**src/rtl/vend_pkg.sv**
```systemverilog
// ============================================================================
// Module   : vend_pkg
// Brief    : Shared encodings, states, coin values and price table for the
//            vending controller.
// Revision : 1.0 - initial release
// ============================================================================
`default_nettype none

package vend_pkg;

    localparam logic [2:0] ROM_ADD1   = 3'd0;
    localparam logic [2:0] ROM_ADD10  = 3'd1;
    localparam logic [2:0] ROM_ADD100 = 3'd2;
    localparam logic [2:0] ROM_CLEAR  = 3'd3;
    localparam logic [2:0] ROM_NOP    = 3'd4;

    localparam logic [9:0] COIN_1   = 10'd1;
    localparam logic [9:0] COIN_10  = 10'd10;
    localparam logic [9:0] COIN_100 = 10'd100;

    typedef enum logic [2:0] {
        S_IDLE     = 3'd0,
        S_RUN      = 3'd1,
        S_SETTLE   = 3'd2,
        S_CHECK    = 3'd3,
        S_DISPENSE = 3'd4,
        S_CLR      = 3'd5
    } state_t;

    localparam logic [9:0] PRICE [0:7] = '{
        10'd25, 10'd50, 10'd75, 10'd100, 10'd125, 10'd150, 10'd200, 10'd250
    };

    function automatic logic [9:0] price_of(input logic [2:0] item);
        return PRICE[item];
    endfunction

endpackage

`default_nettype wire

```
**src/rtl/vend_controller_op_timer.sv**
```systemverilog
// ============================================================================
// Module   : op_timer
// Brief    : Loadable down-counter; done pulses in the last counted cycle.
// Revision : 1.0 - initial release
// ============================================================================
`default_nettype none

module op_timer #(
    parameter int WIDTH = 8
) (
    input  logic             clk,
    input  logic             reset,
    input  logic             load,
    input  logic [WIDTH-1:0] load_val,
    output logic             done
);

    logic [WIDTH-1:0] count_q, count_d;
    logic             busy_q,  busy_d;

    always_comb begin
        count_d = count_q;
        busy_d  = busy_q;
        if (load) begin
            count_d = load_val;
            busy_d  = 1'b1;
        end else if (busy_q) begin
            if (count_q == '0) begin
                busy_d = 1'b0;
            end else begin
                count_d = count_q - 1'b1;
            end
        end
    end

    always_ff @(posedge clk) begin
        if (reset) begin
            count_q <= '0;
            busy_q  <= 1'b0;
        end else begin
            count_q <= count_d;
            busy_q  <= busy_d;
        end
    end

    assign done = busy_q && (count_q == '0);

endmodule

`default_nettype wire

```
**src/rtl/vend_controller.sv**
```systemverilog
// ============================================================================
// Module   : vend_controller
// Brief    : Sequences coin/selection/cancel events into rom_num programs for
//            prog_calculator. Optional macro VEND_CHANGE_EN returns vend change.
// Revision : 1.0 - initial release
// ============================================================================
`default_nettype none

module vend_controller
    import vend_pkg::*;
#(
    parameter int PROG_LEN = 8,
    parameter int SETTLE   = 2,
    parameter int MAX_PAID = 999
) (
    input  logic       clk,
    input  logic       reset,
    input  logic       coin_1,
    input  logic       coin_10,
    input  logic       coin_100,
    input  logic       sel_valid,
    input  logic [2:0] sel_item,
    input  logic       cancel,
    input  logic [9:0] paid,
    output logic [2:0] rom_num,
    output logic       ready,
    output logic       dispense,
    output logic [2:0] item_out,
    output logic [9:0] change,
    output logic       change_valid,
    output logic       short,
    output logic       reject
);

    localparam int         TIMER_W  = 8;
    localparam logic [10:0] MAX_SUM = 11'(MAX_PAID);
    localparam logic [TIMER_W-1:0] PROG_LOAD   = TIMER_W'(PROG_LEN - 1);
    localparam logic [TIMER_W-1:0] SETTLE_LOAD = TIMER_W'(SETTLE - 1);

    state_t      state_q,        state_d;
    logic [2:0]  op_q,           op_d;
    logic [2:0]  item_q,         item_d;
    logic [2:0]  rom_num_q,      rom_num_d;
    logic        ready_q,        ready_d;
    logic        dispense_q,     dispense_d;
    logic [2:0]  item_out_q,     item_out_d;
    logic [9:0]  change_q,       change_d;
    logic        change_valid_q, change_valid_d;
    logic        short_q,        short_d;
    logic        reject_q,       reject_d;

    logic               tmr_load;
    logic [TIMER_W-1:0] tmr_val;
    logic               tmr_done;

    logic        coin_hit;
    logic [9:0]  coin_val;
    logic [2:0]  coin_op;
    logic [10:0] coin_sum;
    logic [9:0]  price;

    op_timer #(.WIDTH(TIMER_W)) u_op_timer (
        .clk      (clk),
        .reset    (reset),
        .load     (tmr_load),
        .load_val (tmr_val),
        .done     (tmr_done)
    );

    // Highest-value coin wins when several arrive together.
    always_comb begin
        coin_hit = 1'b1;
        coin_val = COIN_1;
        coin_op  = ROM_ADD1;
        if (coin_100) begin
            coin_val = COIN_100;
            coin_op  = ROM_ADD100;
        end else if (coin_10) begin
            coin_val = COIN_10;
            coin_op  = ROM_ADD10;
        end else if (!coin_1) begin
            coin_hit = 1'b0;
        end
    end

    assign coin_sum = {1'b0, paid} + {1'b0, coin_val};
    assign price    = price_of(item_q);

`ifdef VEND_CHANGE_EN
    logic [9:0] vend_diff;
    assign vend_diff = paid - price;
`endif

    always_comb begin
        state_d        = state_q;
        op_d           = op_q;
        item_d         = item_q;
        item_out_d     = item_out_q;
        change_d       = change_q;
        change_valid_d = 1'b0;
        dispense_d     = 1'b0;
        short_d        = 1'b0;
        reject_d       = 1'b0;
        tmr_load       = 1'b0;
        tmr_val        = PROG_LOAD;

        unique case (state_q)
            S_IDLE: begin
                if (ready_q) begin
                    if (cancel) begin
                        if (paid != 10'd0) begin
                            change_d       = paid;
                            change_valid_d = 1'b1;
                            state_d        = S_CLR;
                            tmr_load       = 1'b1;
                        end
                    end else if (sel_valid) begin
                        item_d  = sel_item;
                        state_d = S_CHECK;
                    end else if (coin_hit) begin
                        if (coin_sum > MAX_SUM) begin
                            reject_d = 1'b1;
                        end else begin
                            op_d     = coin_op;
                            state_d  = S_RUN;
                            tmr_load = 1'b1;
                        end
                    end
                end
            end
            S_RUN, S_CLR: begin
                if (tmr_done) begin
                    state_d  = S_SETTLE;
                    tmr_load = 1'b1;
                    tmr_val  = SETTLE_LOAD;
                end
            end
            S_SETTLE: begin
                if (tmr_done) begin
                    state_d = S_IDLE;
                end
            end
            S_CHECK: begin
                if (paid >= price) begin
                    state_d    = S_DISPENSE;
                    dispense_d = 1'b1;
                    item_out_d = item_q;
`ifdef VEND_CHANGE_EN
                    if (vend_diff != 10'd0) begin
                        change_d       = vend_diff;
                        change_valid_d = 1'b1;
                    end
`endif
                end else begin
                    short_d = 1'b1;
                    state_d = S_IDLE;
                end
            end
            S_DISPENSE: begin
                state_d  = S_CLR;
                tmr_load = 1'b1;
            end
            default: state_d = S_IDLE;
        endcase

        // Outputs are registered off the next state so they line up with it.
        rom_num_d = ROM_NOP;
        if (state_d == S_RUN) begin
            rom_num_d = op_d;
        end else if (state_d == S_CLR) begin
            rom_num_d = ROM_CLEAR;
        end
        ready_d = (state_d == S_IDLE);
    end

    always_ff @(posedge clk) begin
        if (reset) begin
            state_q        <= S_IDLE;
            op_q           <= ROM_NOP;
            item_q         <= 3'd0;
            rom_num_q      <= ROM_NOP;
            ready_q        <= 1'b0;
            dispense_q     <= 1'b0;
            item_out_q     <= 3'd0;
            change_q       <= 10'd0;
            change_valid_q <= 1'b0;
            short_q        <= 1'b0;
            reject_q       <= 1'b0;
        end else begin
            state_q        <= state_d;
            op_q           <= op_d;
            item_q         <= item_d;
            rom_num_q      <= rom_num_d;
            ready_q        <= ready_d;
            dispense_q     <= dispense_d;
            item_out_q     <= item_out_d;
            change_q       <= change_d;
            change_valid_q <= change_valid_d;
            short_q        <= short_d;
            reject_q       <= reject_d;
        end
    end

    assign rom_num      = rom_num_q;
    assign ready        = ready_q;
    assign dispense     = dispense_q;
    assign item_out     = item_out_q;
    assign change       = change_q;
    assign change_valid = change_valid_q;
    assign short        = short_q;
    assign reject       = reject_q;

endmodule

`default_nettype wire
```
**config.mk**
```make
export PLATFORM = ihp-sg13g2
export DESIGN_NAME = vend_controller
export DESIGN_NICKNAME = d
export VERILOG_FILES = /design/src/rtl/vend_pkg.sv /design/src/rtl/vend_controller_op_timer.sv /design/src/rtl/vend_controller.sv
export SDC_FILE = /design/constraint.sdc
export NUM_CORES = 1
export LEC_CHECK = 0
export ABC_AREA = 0
export BUFFER_PORTS_ARGS = -buffer_cell sg13g2_buf_2
export CORE_ASPECT_RATIO = 1.5
export CORE_MARGIN = 20
export CORE_UTILIZATION = 57
export CTS_CLUSTER_DIAMETER = 200
export CTS_CLUSTER_SIZE = 7
export DETAILED_ROUTE_END_ITERATION = 12
export GPL_TIMING_DRIVEN = 0
export PLACE_DENSITY = 0.8
export SETUP_SLACK_MARGIN = 0.4
export SLEW_MARGIN = 20
export SYNTH_ARGS = -nofsm -noshare
export SYNTH_HDL_FRONTEND = slang
export SYNTH_HIERARCHICAL = 1
export SYNTH_SLANG_ARGS = --single-unit
```
**constraint.sdc**
```tcl
create_clock -name clk -period 1.85 [get_ports clk]
set_input_delay 0 -clock clk [delete_from_list [all_inputs] [get_ports clk]]
set_output_delay 0 -clock clk [all_outputs]
set_load 0.02 [all_outputs]
```
Word level (Yosys, flattened, before mapping)
Memory sizes are Yosys's and may differ from the RTL's.
Cells that the tools add are included.

cells by class
  add/sub/neg operators = 2
  $mul = 0
  div/mod/pow operators = 0
  magnitude comparators = 3
  equality and inequality tests = 8
  shifts and indexed selects = 0
  mux-type cells = 46
  bitwise logic cells = 6
  reductions and logical operators = 14

operators with widths
  operator                                              number
  two-way mux 3 bit                                     19
  two-way mux 8 bit                                     3
  two-way mux 10 bit                                    2
  two-way mux 1 bit                                     17
  case mux 3 bit (5 select lines)                       1
  adder 10 x 10 -> 11 bit                               1
  > comparator 11 x 10 -> 1 bit, second input constant  1
  >= comparator 10 bit                                  1
  nonzero test 10 bit                                   1
  equality test 3 bit, second input constant            3
  zero test 8 bit                                       1
  AND reduction 4 bit                                   2
  subtractor 8 x 1 -> 8 bit, second input constant      1
  two-way mux 7 bit                                     1
  equality test 3 x 1 -> 1 bit, second input constant   2
  equality test 3 x 2 -> 1 bit, second input constant   2
  zero test 3 bit                                       2
  OR reduction 6 bit                                    1
  NOT 1 bit                                             5
  >= comparator 4 bit, second input constant            1
  two-way mux 4 bit                                     1
  NOT 3 -> 4 bit                                        1
  AND reduction 2 bit                                   2
  OR reduction 2 bit                                    2
  other kinds (6)                                       6

word-level totals
  flip-flop bits (word level) = 39
  bits in latches = 0
  bits in writable memories = 0
  ROM bits = 80
  output and inout port bits = 21
  logic and storage cells = 93
  memories = 1

memory list
  memory            words  width  rd ports  clocked after Yosys merged registers in  write ports  line            RTL
  (name not given)  8      10     1         0                                        0            vend_pkg.sv:35  return PRICE[item];

Logic depth before layout (Yosys ltp)
Gate-level depths: netlist of run 1.

  depth in word-level cells = 13
  mapped depth = 10

Cells and area by module
The synthesis of run 1 kept the hierarchy.

by module, submodules not included
  module           instances  cells each  area each (um2)  seq. area each (um2)
  vend_controller  1          211         3207.7           1469.7
  op_timer         1          66          977.9            440.9

Worst setup path after synthesis of run 1
No wires, ideal clock.

  path kind = register to register
  start = reg ready_q, in the netlist ready
  end = reg u_op_timer.count_q[2]
  setup time = 0.138 ns
  arrival time = 1.357 ns
  setup slack = 0.355 ns
  cell stages (with the launch flop) = 10
  path through = dfrbpq_1 > nor2b_1 > nand2_1 > nor3_1 > buf_1 > nor2_1 > nand2_1 > buf_1 > a21oi_1 > a221oi_1

between the ends
  word-level cells in the longest chain between the ends = 4
  elaborated cells between the ends (all ways) = 6

ends and longest elaborated chain
  what                                                                                 line                            RTL
  start: declaration                                                                   vend_controller.sv:44           logic ready_q, ready_d;
  start signal: assignment                                                             vend_controller.sv:194          ready_q <= ready_d;
  two-way mux 1 bit (*)                                                                vend_controller.sv:109          if (ready_q) begin
  case mux 1 bit (3 select lines) (*)                                                  vend_controller.sv:107          unique case (state_q)
  net tmr_load                                                                         vend_controller.sv:52           logic tmr_load;
  inequality test 2 bit (no source line) / nonzero test 2 bit (equally long branches)  n/a
  AND reduction 2 bit (no source line)                                                 n/a
  end signal: assignment                                                               vend_controller_op_timer.sv:41  count_q <= count_d;
  end: declaration                                                                     vend_controller_op_timer.sv:18  logic [WIDTH-1:0] count_q, count_d;

Mark *: on every way through the listed nets, which the timed path passes. The rest lies on a longest branch.
A chain may end at the register's enable or synchronous reset.

Worst setup path after layout of run 1
  start = reg u_op_timer.count_q[1]
  end = reg u_op_timer.count_q[6]

between the ends
  word-level cells in the longest chain between the ends = 6
  elaborated cells between the ends (all ways) = 11

ends and longest elaborated chain
  what
  branches (longest 6 deep; another with subtractor 8 x 1 -> 8 bit)

Several ways; the timed one is not identified. The select of a mux whose other input is x is not followed.

==> results of run 1 <==
-- power breakdown --
group	total, mW	internal [mW]	switching [mW]
sequential	1.40	1.33	0.0682
clock	0.372	0.180	0.192
combinational	0.871	0.410	0.461
-- worst register-to-register path, stage delays in order (launching register included) --
cell	delay [ps]
dfrbpq_1	210
nor2_2	100
nand4_1	160
buf_1	100
buf_1	70
buf_1	60
buf_1	70
buf_1	70
buf_1	60
buf_1	60
buf_1	70
buf_2	70
or2_1	100
a221oi_1	130
-- repair_timing --
item | in CTS | in global routing
hold buffers | 7 | 1
endpoints found under the setup margin | 16 | 19
endpoints found under the hold margin | 7 | 1
setup buffers | 18 | 8
pin swaps | 7 | 10
resized for setup | 16 | 23
-- cell type report --
type / count / area (um2) / area share
buffer: 12 / 131 / 0.0234
clock buffer: 9 / 131 / 0.0234
clock inverter: 1 / 5.44 / 0.000976
inverter: 14 / 78.0 / 0.0140
multi-input combinational: 209 / 2150 / 0.386
sequential: 39 / 1920 / 0.345
tie: 45 / 327 / 0.0586
timing repair buffer: 86 / 829 / 0.149
-- routing by layer --
metal / GRT usage / share of wire / up-vias / wire (um)
Metal1: - / - / 1235 / -
Metal4: 0.00448 / 0.058 / 2 / 550
Metal3: 0.0976 / 0.34 / 91 / 3240
Metal5: 0 / 0.0022 / - / 21
Metal2: 0.256 / 0.60 / 1039 / 5650
-- kinds of logic (layout without fill, tap and decap cells) --
group	count (synthesis)	after routing	share of synthesized area
buffers and inverters	26	122	0.0485
other	3	45	0.00520
DFF	39	39	0.456
AOI/OAI and AO/OA	64	64	0.154
muxes	6	6	0.0260
and+or+nand+nor	139	139	0.310
-- path summary, 6_finish.rpt --
kind | cells past startpoint | endpoint | slack (ps)
worst max register to register | 13 | u_op_timer/count_q[6] | 390
worst min-delay path | 3 | change[4] | 20
worst min register to register | 2 | change[3] | 310
worst max-delay path | 13 | u_op_timer/count_q[6] | 390
-- stage by stage --
step                 util  area, um2  hold WS [ps]  setup WS, ps  TNS (ps)
finish              0.785       5580          16.1           390         0
global route        0.785       5580          8.29           327         0
CTS                 0.758       5380          1.45           408         0
detailed placement  0.697       4950           190         -73.5      -280
global placement    0.683       4850           194           184         0
floorplan               -       4500          55.8           473         0
-- sequential cells by signal, indices dropped and copies added (netlist names) --
name and count:
change 10, u_op_timer/count_q 8, item_out 3, item_q 3, op_q 3, rom_num 3
state_q 3, change_valid 1, dispense 1, ready 1, reject 1, short 1
u_op_timer/busy_q 1
-- synth_stat cells, drive strengths merged, types with 6 or more instances --
master and number:
a21oi 37, a221oi 7, buf 12, dfrbpq 39
inv 14, mux2 6, nand2 20, nand2b 18
nand3 6, nor2 21, nor2b 24, nor3 12
nor4 6, o21ai 11, or2 7
==> flow_results.org, run 1 <==
** Floorplanning
- Initial standard-cell utilization of the core :: 0.589
- Die extent in x :: 110 um
- Area enclosed by the die boundary :: 0.0159 mm2
- Boundary Pins :: 41
- Row generation in the floorplan step produced 27 rows.
- Count of inserted tapcells :: 0
- In this run the vertical extent of the chip is 145 um.
- The floorplan step defined a core boundary enclosing 0.00710 mm2.

** Logic synthesis
- For this run, the register share of the synthesized area comes to 0.456.
- Of all cell types, the one taking the most synthesized area is dfrbpq_1.
- Count of unique library cells instantiated by Yosys :: 31
- FF+latch count, synth :: 39
- Yosys attributes the largest share of cell area to dfrbpq_1, a21oi_1, nor2b_1.
- Flip-flop cell with the highest count after synthesis :: dfrbpq_1
- Total number of yosys warnings :: 4
- Synth Instances :: 277
- Mean instance size in the synthesized netlist :: 15.1 um2
- Summing every instance area after synthesis gives 0.00419 mm2.
- Post-synth top area share :: 0.456

** Final layout
- 0 antenna diodes ended up in the layout.
- The finished layout holds 415 standard cells, fillers aside.
- Most common library cell in the layout ignoring fill and taps :: buf_2
- The filler cells instantiated in the layout total 322.
- From synthesis to final layout, the design area changed by 33.2%.
- Fraction of layout instances using a drive strength above 1 :: 0.219
- After the last flow step, the layout net total stands at 436.
- The library cells used most frequently in the layout, excluding fill and tap cells, are buf_2, tiehi, buf_1.

** Route
- For this block, the initial DRC count from the detailed router was 175.
- Detailed-routing iteration count for the pre-antenna-repair pass :: 4
- For this block, the routed nets add up to 9.45 mm of wire.
- Vias per inst :: 5.70
- Routed wire per std cell :: 22.8 um
- The count of nets left with antenna violations once routing finished came out at 0.
- Via Count :: 2367
- DRC errors left :: 0

** STA
- The hold violation count in the final report is 0.
- Between clock sinks in the finished design, the worst skew comes to 6.46 ps.
- Slew HR :: 0.850
- For the pin with the worst max-slew slack, the measured transition is 375 ps.
- Final count of pins violating max slew :: 0
- Final worst path period share :: 0.789
- Max-fanout violation count :: 0
- F_max :: 685 MHz
- Final setup viols :: 0
- The worst path in the final design needs a cycle of 1460 ps, including I/O delays and setup.
- Setup repair after global routing missed its margin :: yes

** Setup path
- On the critical path, the stage with the largest delay is an instance of dfrbpq_1.
- Category of cells accounting for the largest share of critical-path delay :: buffers and inverters
- Of all nets on the critical path, the largest fanout is 5.
- Classification of the worst setup path :: register to register
- In this run the worst setup path begins at u_op_timer/count_q[1].
- Crit path largest cell delay :: 210 ps
- Element type at the critical path end :: register
- Data arrival, critical path :: 1540 ps
- In this design, the critical path's most frequently occurring cell is buf_1.
- The worst setup path is launched from a register.
- The startpoint identified for the worst register-to-register timing path is u_op_timer/count_q[1].
- Walking the worst path, the cells encountered are nor2_2 > nand4_1 > buf_1 > buf_1 > buf_1 > buf_1 > buf_1 > buf_1 > buf_1 > buf_1 > buf_2 > or2_1 > a221oi_1.
- STA puts the critical path data required time at 1930 ps.
- The number of buffers and inverters on the critical path is 9.

** Power
- Power density over cell area :: 474 mW/mm2
- VDD sags by at most 4.04 mV.
- The design draws 2.64 mW.
- Standby leakage power :: 125 nW

** Global route
- Total routing resource utilization after global routing :: 0.0842
- Antenna violations before repair :: 0
- The first global-routing pass estimated 14.7 mm of wire.
- GRT Residual Overflow :: 0
- Entering global routing, the biggest net connects 9 pins.
- The via count of the first global-routing pass was 2229.

** Worst hold path
- In this run the most critical hold path is launched from paid[4].
- Class of the tightest hold or removal check :: input port to register

** Placement
- Routability congestion estimate from global placement :: 0.510
- Summed over all nets, the half-perimeter wirelength after detailed placement is 7.03 mm.
- Number of cells after detailed placement :: 371
- During placement, the flow inserted port buffers numbering 39.

** Clocking
- At the later pin of the worst-skew pair, clock insertion delay measures 230 ps.
- TritonCTS clock tree :: done
- Clock-pin slew was measured on the worst setup and hold paths at 40 ps.
- CTS H-tree depth :: 3
- Clk Tree Root Cell :: buf_4
- The number of clock buffers added by TritonCTS is 9.
- The clock passes through at most 2 buffers.
- Count of clock tree sinks :: 39

** Run status
- Outcome :: finished, final reports clean

** Run
- Max-Cap Viols :: 0
(Power assumes the default switching activity.)
==> run 2, diff against run 1 <==
--- a/config.mk
+++ b/config.mk
@@ -9,12 +9,12 @@
 export BUFFER_PORTS_ARGS = -buffer_cell sg13g2_buf_2
 export CORE_ASPECT_RATIO = 1.5
 export CORE_MARGIN = 20
-export CORE_UTILIZATION = 57
+export CORE_UTILIZATION = 51
 export CTS_CLUSTER_DIAMETER = 200
 export CTS_CLUSTER_SIZE = 7
 export DETAILED_ROUTE_END_ITERATION = 12
 export GPL_TIMING_DRIVEN = 0
-export PLACE_DENSITY = 0.8
+export PLACE_DENSITY = 0.75
 export SETUP_SLACK_MARGIN = 0.4
 export SLEW_MARGIN = 20
 export SYNTH_ARGS = -nofsm -noshare
==> constraint.sdc (replaced) <==
create_clock -name clk -period 1.2 [get_ports clk]
set_input_delay 0 -clock clk [delete_from_list [all_inputs] [get_ports clk]]
set_output_delay 0 -clock clk [all_outputs]
set_load 0.02 [all_outputs]
==> flow_results.org, run 2 (synthesis gave the netlist of run 1 again) <==
** Run status
- Outcome :: finished, violations left (was finished, final reports clean)
- The checks that failed: negative setup slack.

** Placement
- The port buffer count was 39 (unchanged).
- Routability congestion estimate from global placement :: 0.527 (was 0.510)
- The HPWL after detailed placement came to 7.02 mm (was 7.03 mm).
- Number of cells after detailed placement :: 371 (unchanged)

** STA
- F_max :: 641 MHz (was 685 MHz)
- The worst setup margin was -359 ps (was 390 ps).
- The final number of max-transition violations was 0 (unchanged).
- Setup_tns :: -3220 ps (was 0 ps)
- The transition time of the tightest slew-check pin came to 293 ps (was 375 ps).
- Slew HR :: 0.883 (was 0.850)
- Final setup viols :: 24 (was 0)
- The part of the cycle the worst path needs is 1.30 (was 0.789).
- The minimum clock period is 1560 ps (was 1460 ps).
- Clock skew after layout :: 15.0 ps (was 6.46 ps)
- Setup repair after global routing missed its margin: yes (unchanged).
- Number of hold violations in the final report :: 0 (unchanged)
- The max-fanout violation count was 0 (unchanged).

** Global route
- Via count of the first global-routing pass :: 2469 (was 2229)
- The all-layer global routing usage is 0.0878 (was 0.0842).
- Pin count of the biggest net entering global routing :: 9 (unchanged)
- The wire length of the first global-routing pass was 16.2 mm (was 14.7 mm).
- The initial antenna violation count came to 0 (unchanged).
- GRT Residual Overflow :: 0 (unchanged)

** Setup path
- Crit-path max FO :: 4 (was 5)
- The critical path arrival came to 1650 ps (was 1540 ps).
- The worst-path cell with the longest stage delay was dfrbpq_1 (unchanged).
- Cell-by-cell trace of the critical path: nor3_2 > nand4_1 > buf_1 > buf_1 > buf_1 > buf_1 > buf_1 > buf_1 > buf_1 > buf_1 > buf_1 > buf_1 > buf_1 > or2_1 > a221oi_1 (was nor2_2 > nand4_1 > buf_1 > buf_1 > buf_1 > buf_1 > buf_1 > buf_1 > buf_1 > buf_1 > buf_2 > or2_1 > a221oi_1).
- The critical path's largest stage delay was 210 ps (about the same).
- Classification of the worst setup path :: register to register (unchanged)
- The dominant cell type by count on the critical path is buf_1 (unchanged).
- Element type at the critical path end :: register (unchanged)
- Crit start category :: register (unchanged)
- Required time reported for the critical path endpoint :: 1290 ps (was 1930 ps)

** Final layout
- The end-of-flow core utilization is 0.843 (was 0.785).
- Antenna cell count :: 0 (unchanged)
- The fill cell total of the finished layout is 291 (was 322).
- The number of standard cells in the final layout excluding fillers came to 471 (was 415).
- The most frequent standard cell in the layout excluding fill and tap cells is buf_1 (was buf_2).
- The net count of the finished layout came to 486 (was 436).
- Layout area overhead :: 56.6% (was 33.2%)
- Commonest non-fill, non-tap cells in the layout :: buf_1, buf_2, tiehi (was buf_2, tiehi, buf_1)
- The fraction of final layout cells with drive strength greater than 1 came to 0.325 (was 0.219).
- Largest register FFs :: 10 (unchanged)

** Route
- The routed via count was 2730 (was 2367).
- DRC errors left :: 0 (unchanged)
- Total Routed Length :: 11.6 mm (was 9.45 mm)
- Vias per inst :: 5.80 (was 5.70)
- The amount of wire on Metal4 after detailed routing came to 1.25 mm (was 550 um).
- Routed wire per std cell :: 24.6 um (was 22.8 um)
- The number of nets still failing antenna checks after routing was 0 (unchanged).
- The Metal2 wire length is 6.55 mm (was 5.65 mm).
- DRT iter0 DRCs :: 243 (was 175)
- The routed wire length on Metal3 came to 3.75 mm (was 3.24 mm).
- Detailed-routing iteration count for the pre-antenna-repair pass :: 5 (was 4)
- Uppermost signal routing layer after detailed routing :: Metal5 (unchanged)

** Clocking
- Clock-pin slew reported for the worst setup and hold paths after clock tree synthesis :: 40 ps (about the same)
- Count of clock tree sinks :: 39 (unchanged)
- Clock buffers created by TritonCTS :: 9 (unchanged)
- CTS H-tree depth :: 3 (unchanged)
- The maximum buffer depth of the clock tree is 2 (unchanged).
- TritonCTS clock tree :: done (unchanged)
- Worst-skew pair later-pin latency :: 240 ps (was 230 ps)
- The clock tree root driver cell is buf_4 (unchanged).

** Floorplanning
- Vertical die dimension :: 151 um (was 145 um)
- The inserted tap cell count is 0 (unchanged).
- Boundary Pins :: 41 (unchanged)
- Area enclosed by the die boundary :: 0.0172 mm2 (was 0.0159 mm2)
- Core area :: 0.00777 mm2 (was 0.00710 mm2)
- Initial standard-cell utilization of the core :: 0.539 (was 0.589)
- The die width was 114 um (was 110 um).
- The total number of placement rows came to 28 (was 27).

** Power
- Standby leakage power :: 133 nW (was 125 nW)
- Maximum VDD drop :: 15.1 mV (was 4.04 mV)
- Power density over cell area :: 725 mW/mm2 (was 474 mW/mm2)

** Run
- Max-Cap Viols :: 0 (unchanged)

** Worst hold path
- The class of the most critical hold timing path is input port to register (unchanged).
## run 2: cell count changes in the layout (fill, tap and decap cells not counted), sizes merged
| cell | change |
|---|---|
| dlygate4sd3 | +1 |
| buf | +55 |
## run 2: timing repair
item	CTS	global route
gates resized for setup	68	38
endpoints found under the hold margin	9	0
pin swaps	29	17
hold buffers	9	0
setup endpoints to repair	39	39
setup buffers	58	17
## run 2: per-stage QoR
stage | setup slack [ps] | area, um2 | power (mW) | hold slack [ps]
global route | -441 | 6560 | 4.95 | 17.0
floorplan | -21.9 | 4620 | 2.96 | 55.8
detailed placement | -632 | 5060 | 3.26 | 185
CTS | -258 | 6200 | 4.45 | 23.8
global placement | -305 | 4970 | 3.22 | 183
finish | -359 | 6560 | 4.75 | 33.8
## run 2: final timing paths
path                         startpoint                    end  slack [ps]  cells past startpoint
setup / recovery  u_op_timer/count_q[2]  u_op_timer/count_q[6]        -360                     15
hold / removal              sel_item[2]              item_q[2]          30                      3
setup reg to reg  u_op_timer/count_q[2]  u_op_timer/count_q[6]        -360                     15
hold reg to reg               change[8]              change[8]         310                      2
## run 2: area by class of cell
class / count / area (um2) / share of cell area
Multi-Input combinational cell: 209 / 2300 / 0.350
Sequential cell: 39 / 1930 / 0.294
Timing Repair Buffer: 136 / 1480 / 0.226
Tie cell: 45 / 327 / 0.0498
Buffer: 12 / 240 / 0.0365
Clock buffer: 15 / 174 / 0.0266
Inverter: 14 / 105 / 0.0161
Clock inverter: 1 / 5.44 / 0.000830
## run 2: where the power goes
part	switching (mW)	internal [mW]
Sequential	0.0958	2.05
Clock	0.340	0.334
Combinational	0.929	1.00
## run 2: per-layer routing
metal,up-vias,GRT usage
Metal1,1342,-
Metal2,1203,0.262
Metal3,181,0.108
Metal4,4,0.000850
Metal5,-,0
## run 2: critical path, delay by kind of cell, from the launching register on
family / cells / cell delay, ps
simple gates: 3 / 360
buf+inv: 11 / 750
compound gates: 1 / 110
flops: 1 / 210
==> run 3, diff against run 2 <==
--- a/config.mk
+++ b/config.mk
@@ -7,7 +7,7 @@
 export LEC_CHECK = 0
 export ABC_AREA = 0
 export BUFFER_PORTS_ARGS = -buffer_cell sg13g2_buf_2
-export CORE_ASPECT_RATIO = 1.5
+export CAP_MARGIN = 40
 export CORE_MARGIN = 20
 export CORE_UTILIZATION = 51
 export CTS_CLUSTER_DIAMETER = 200
==> flow_results.org, run 3 (synthesis gave the netlist of run 1 again) <==
** Setup path
- Crit start category :: register (unchanged)
- Element type at the critical path end :: register (unchanged)
- Crit path largest cell delay :: 190 ps (was 210 ps)
- The worst-path cell with the longest stage delay is dfrbpq_2 (was dfrbpq_1).
- The dominant cell type by count on the critical path is a21o_1 (was buf_1).
- Classification of the worst setup path :: register to register (unchanged)
- Crit-path max FO :: 3 (was 4)
- Cell-by-cell trace of the critical path :: nor3_2 > nand4_1 > nor2_2 > buf_2 > nand3b_1 > and3_1 > nand2b_1 > a21o_1 > a21o_1 (was nor3_2 > nand4_1 > buf_1 > buf_1 > buf_1 > buf_1 > buf_1 > buf_1 > buf_1 > buf_1 > buf_1 > buf_1 > buf_1 > or2_1 > a221oi_1)
- The critical path arrival came to 1500 ps (was 1650 ps).
- The required time at the worst-slack endpoint came to 1320 ps (was 1290 ps).
- Worst reg-to-reg setup slack :: -180 ps (was -360 ps)

** Route
- DRC errors left :: 0 (unchanged)
- The via count normalized by instance count was 5.84 (was 5.80).
- Detailed-routing iteration count for the pre-antenna-repair pass :: 4 (was 5)
- The routed via count is 2552 (was 2730).
- Total Routed Length :: 10.3 mm (was 11.6 mm)
- The number of DRC markers in iteration 0 came to 211 (was 243).
- The number of nets still failing antenna checks after routing came to 0 (unchanged).
- The wire length per cell after detailed routing is 23.5 um (was 24.6 um).

** Global route
- Total routing resource utilization after global routing :: 0.0818 (was 0.0878)
- Wire length of the first global-routing pass :: 15.8 mm (was 16.2 mm)
- Pin count of the biggest net entering global routing :: 9 (unchanged)
- Via count of the first global-routing pass :: 2427 (was 2469)
- Antenna violations before repair :: 0 (unchanged)
- GRT Residual Overflow :: 0 (unchanged)

** Run
- Max-Cap Viols :: 0 (unchanged)

** Final layout
- The storage element area was 0.00193 mm2 (about the same).
- Antenna cell count :: 0 (unchanged)
- Most common library cell in the layout ignoring fill and taps :: buf_2 (was buf_1)
- Fraction of layout instances using a drive strength above 1 :: 0.291 (was 0.325)
- The flip-flop count of the largest register, all copies and words added was 10 (unchanged).
- The combined area of the multi-input logic cells came to 0.00223 mm2 (was 0.00230 mm2).
- The net count of the finished layout was 452 (was 486).
- The post-synthesis to final-layout area growth was 44.0% (was 56.6%).
- Commonest non-fill, non-tap cells in the layout: buf_2, buf_1, tiehi (was buf_1, buf_2, tiehi).
- The finished layout cell area came to 0.00603 mm2 (was 0.00656 mm2).
- The fill cell total of the finished layout was 357 (was 291).
- Count of non-filler cells in the finished layout :: 437 (was 471)

** STA
- Setup repair after global routing missed its margin: yes (unchanged).
- Final count of pins violating max slew :: 0 (unchanged)
- The part of the cycle the worst path needs was 1.15 (was 1.30).
- The max-fanout violation count is 0 (unchanged).
- Slew HR :: 0.883 (about the same)
- The hold violation count in the final report came to 0 (unchanged).
- The sum of negative setup slack is -1950 ps (was -3220 ps).
- The transition time of the tightest slew-check pin came to 294 ps (was 293 ps).
- Clock skew after layout :: 8.09 ps (was 15.0 ps)
- The worst setup margin came to -182 ps (was -359 ps).
- Worst hold-check slack :: 11.0 ps (was 33.8 ps)
- F_max :: 723 MHz (was 641 MHz)
- Final critical path time including I/O delays and setup :: 1380 ps (was 1560 ps)
- Final setup viols :: 19 (was 24)

** Placement
- Routability congestion estimate from global placement :: 0.501 (was 0.527)
- The total placed instance area was 0.00506 mm2 (unchanged).
- The port buffer count was 39 (unchanged).
- The HPWL after detailed placement came to 6.75 mm (was 7.02 mm).
- The placed instance count came to 371 (unchanged).

** Clocking
- The clock tree from TritonCTS was done (unchanged).
- The maximum buffer depth of the clock tree came to 2 (unchanged).
- The insertion delay of the later-clocked pin in the worst-skew pair is 230 ps (was 240 ps).
- The number of H-tree levels is 3 (unchanged).
- The number of buffers created by CTS was 9 (unchanged).
- Clock-pin slew reported for the worst setup and hold paths after clock tree synthesis :: 50 ps (was 40 ps)
- Count of clock tree sinks :: 39 (unchanged)
- Clk Tree Root Cell :: buf_4 (unchanged)

** Worst hold path
- Class of the tightest hold or removal check :: input port to register (unchanged)

** Power
- The static leakage came to 153 nW (was 133 nW).
- Power density over cell area :: 714 mW/mm2 (was 725 mW/mm2)
- Final total power :: 4.30 mW (was 4.75 mW)
- The worst voltage drop across the vdd grid was 5.41 mV (was 15.1 mV).

** Floorplanning
- The effective utilization at floorplan came to 0.534 (was 0.539).
- Area enclosed by the die boundary :: 0.0171 mm2 (was 0.0172 mm2)
- Vertical die dimension :: 131 um (was 151 um)
- The number of top-level design ports was 41 (unchanged).
- Core area :: 0.00785 mm2 (was 0.00777 mm2)
- Die extent in x :: 131 um (was 114 um)
- Row count :: 23 (was 28)
- Count of inserted tapcells :: 0 (unchanged)

** Run status
- Outcome: finished, violations left (unchanged).
- Failing checks: negative setup slack (unchanged).
[run 3: cell count changes in the layout (fill, tap and decap cells not counted), sizes merged]
cell	before	now
buf	154	123
dlygate4sd3	9	6
[run 3: cell type report]
cell class              instances  area share
clock inverters                 1    0.000903
clock buffers                  15      0.0289
inverters                      14      0.0138
plain buffers                  12      0.0358
flip-flops and latches         39       0.320
multi-input cells             209       0.369
tie cells                      45      0.0542
repair buffers                102       0.177
[run 3: path summary, 6_finish.rpt]
kind,startpoint,end,cells after the start
setup / recovery,u_op_timer/count_q[3],rom_num[2],9
hold reg to reg,change[9],change[9],2
setup reg to reg,u_op_timer/count_q[3],rom_num[2],9
hold / removal,paid[4],change[4],3
[run 3: per-stage QoR]
step / worst slack (ps) / utilization
2_1_floorplan: -21.9 / -
4_1_cts: -106 / 0.731
3_5_place_dp: -515 / 0.645
3_3_place_gp: -317 / 0.633
5_1_grt: -276 / 0.769
6_report: -182 / 0.769
[run 3: worst max-delay path: cells and delay by family, from the launching register on]
kind	cells	cell delay, ps
compound gates	2	260
buf+inv	1	110
flops	1	190
simple gates	6	700
[run 3: report_power, final]
| part | internal, mW | switching [mW] |
|---|---|---|
| clock network | 0.333 | 0.311 |
| logic | 0.742 | 0.760 |
| registers | 2.06 | 0.101 |
[run 3: what timing repair did]
| action | 4_1_cts | 5_1_grt |
|---|---|---|
| setup buffers | 32 | 12 |
| hold endpoints to repair | 6 | 0 |
| endpoints found under the setup margin | 39 | 39 |
| pin swaps | 21 | 20 |
| gates resized for setup | 34 | 32 |
| hold buffers | 6 | 0 |
[run 3: layer usage]
| metal | vias to the layer above | global-route usage | wire length (um) |
|---|---|---|---|
| Metal5 | - | 0 | 15 |
| Metal4 | 2 | 0.000827 | 656 |
| Metal3 | 127 | 0.108 | 3880 |
| Metal2 | 1153 | 0.236 | 5710 |
| Metal1 | 1270 | - | - |
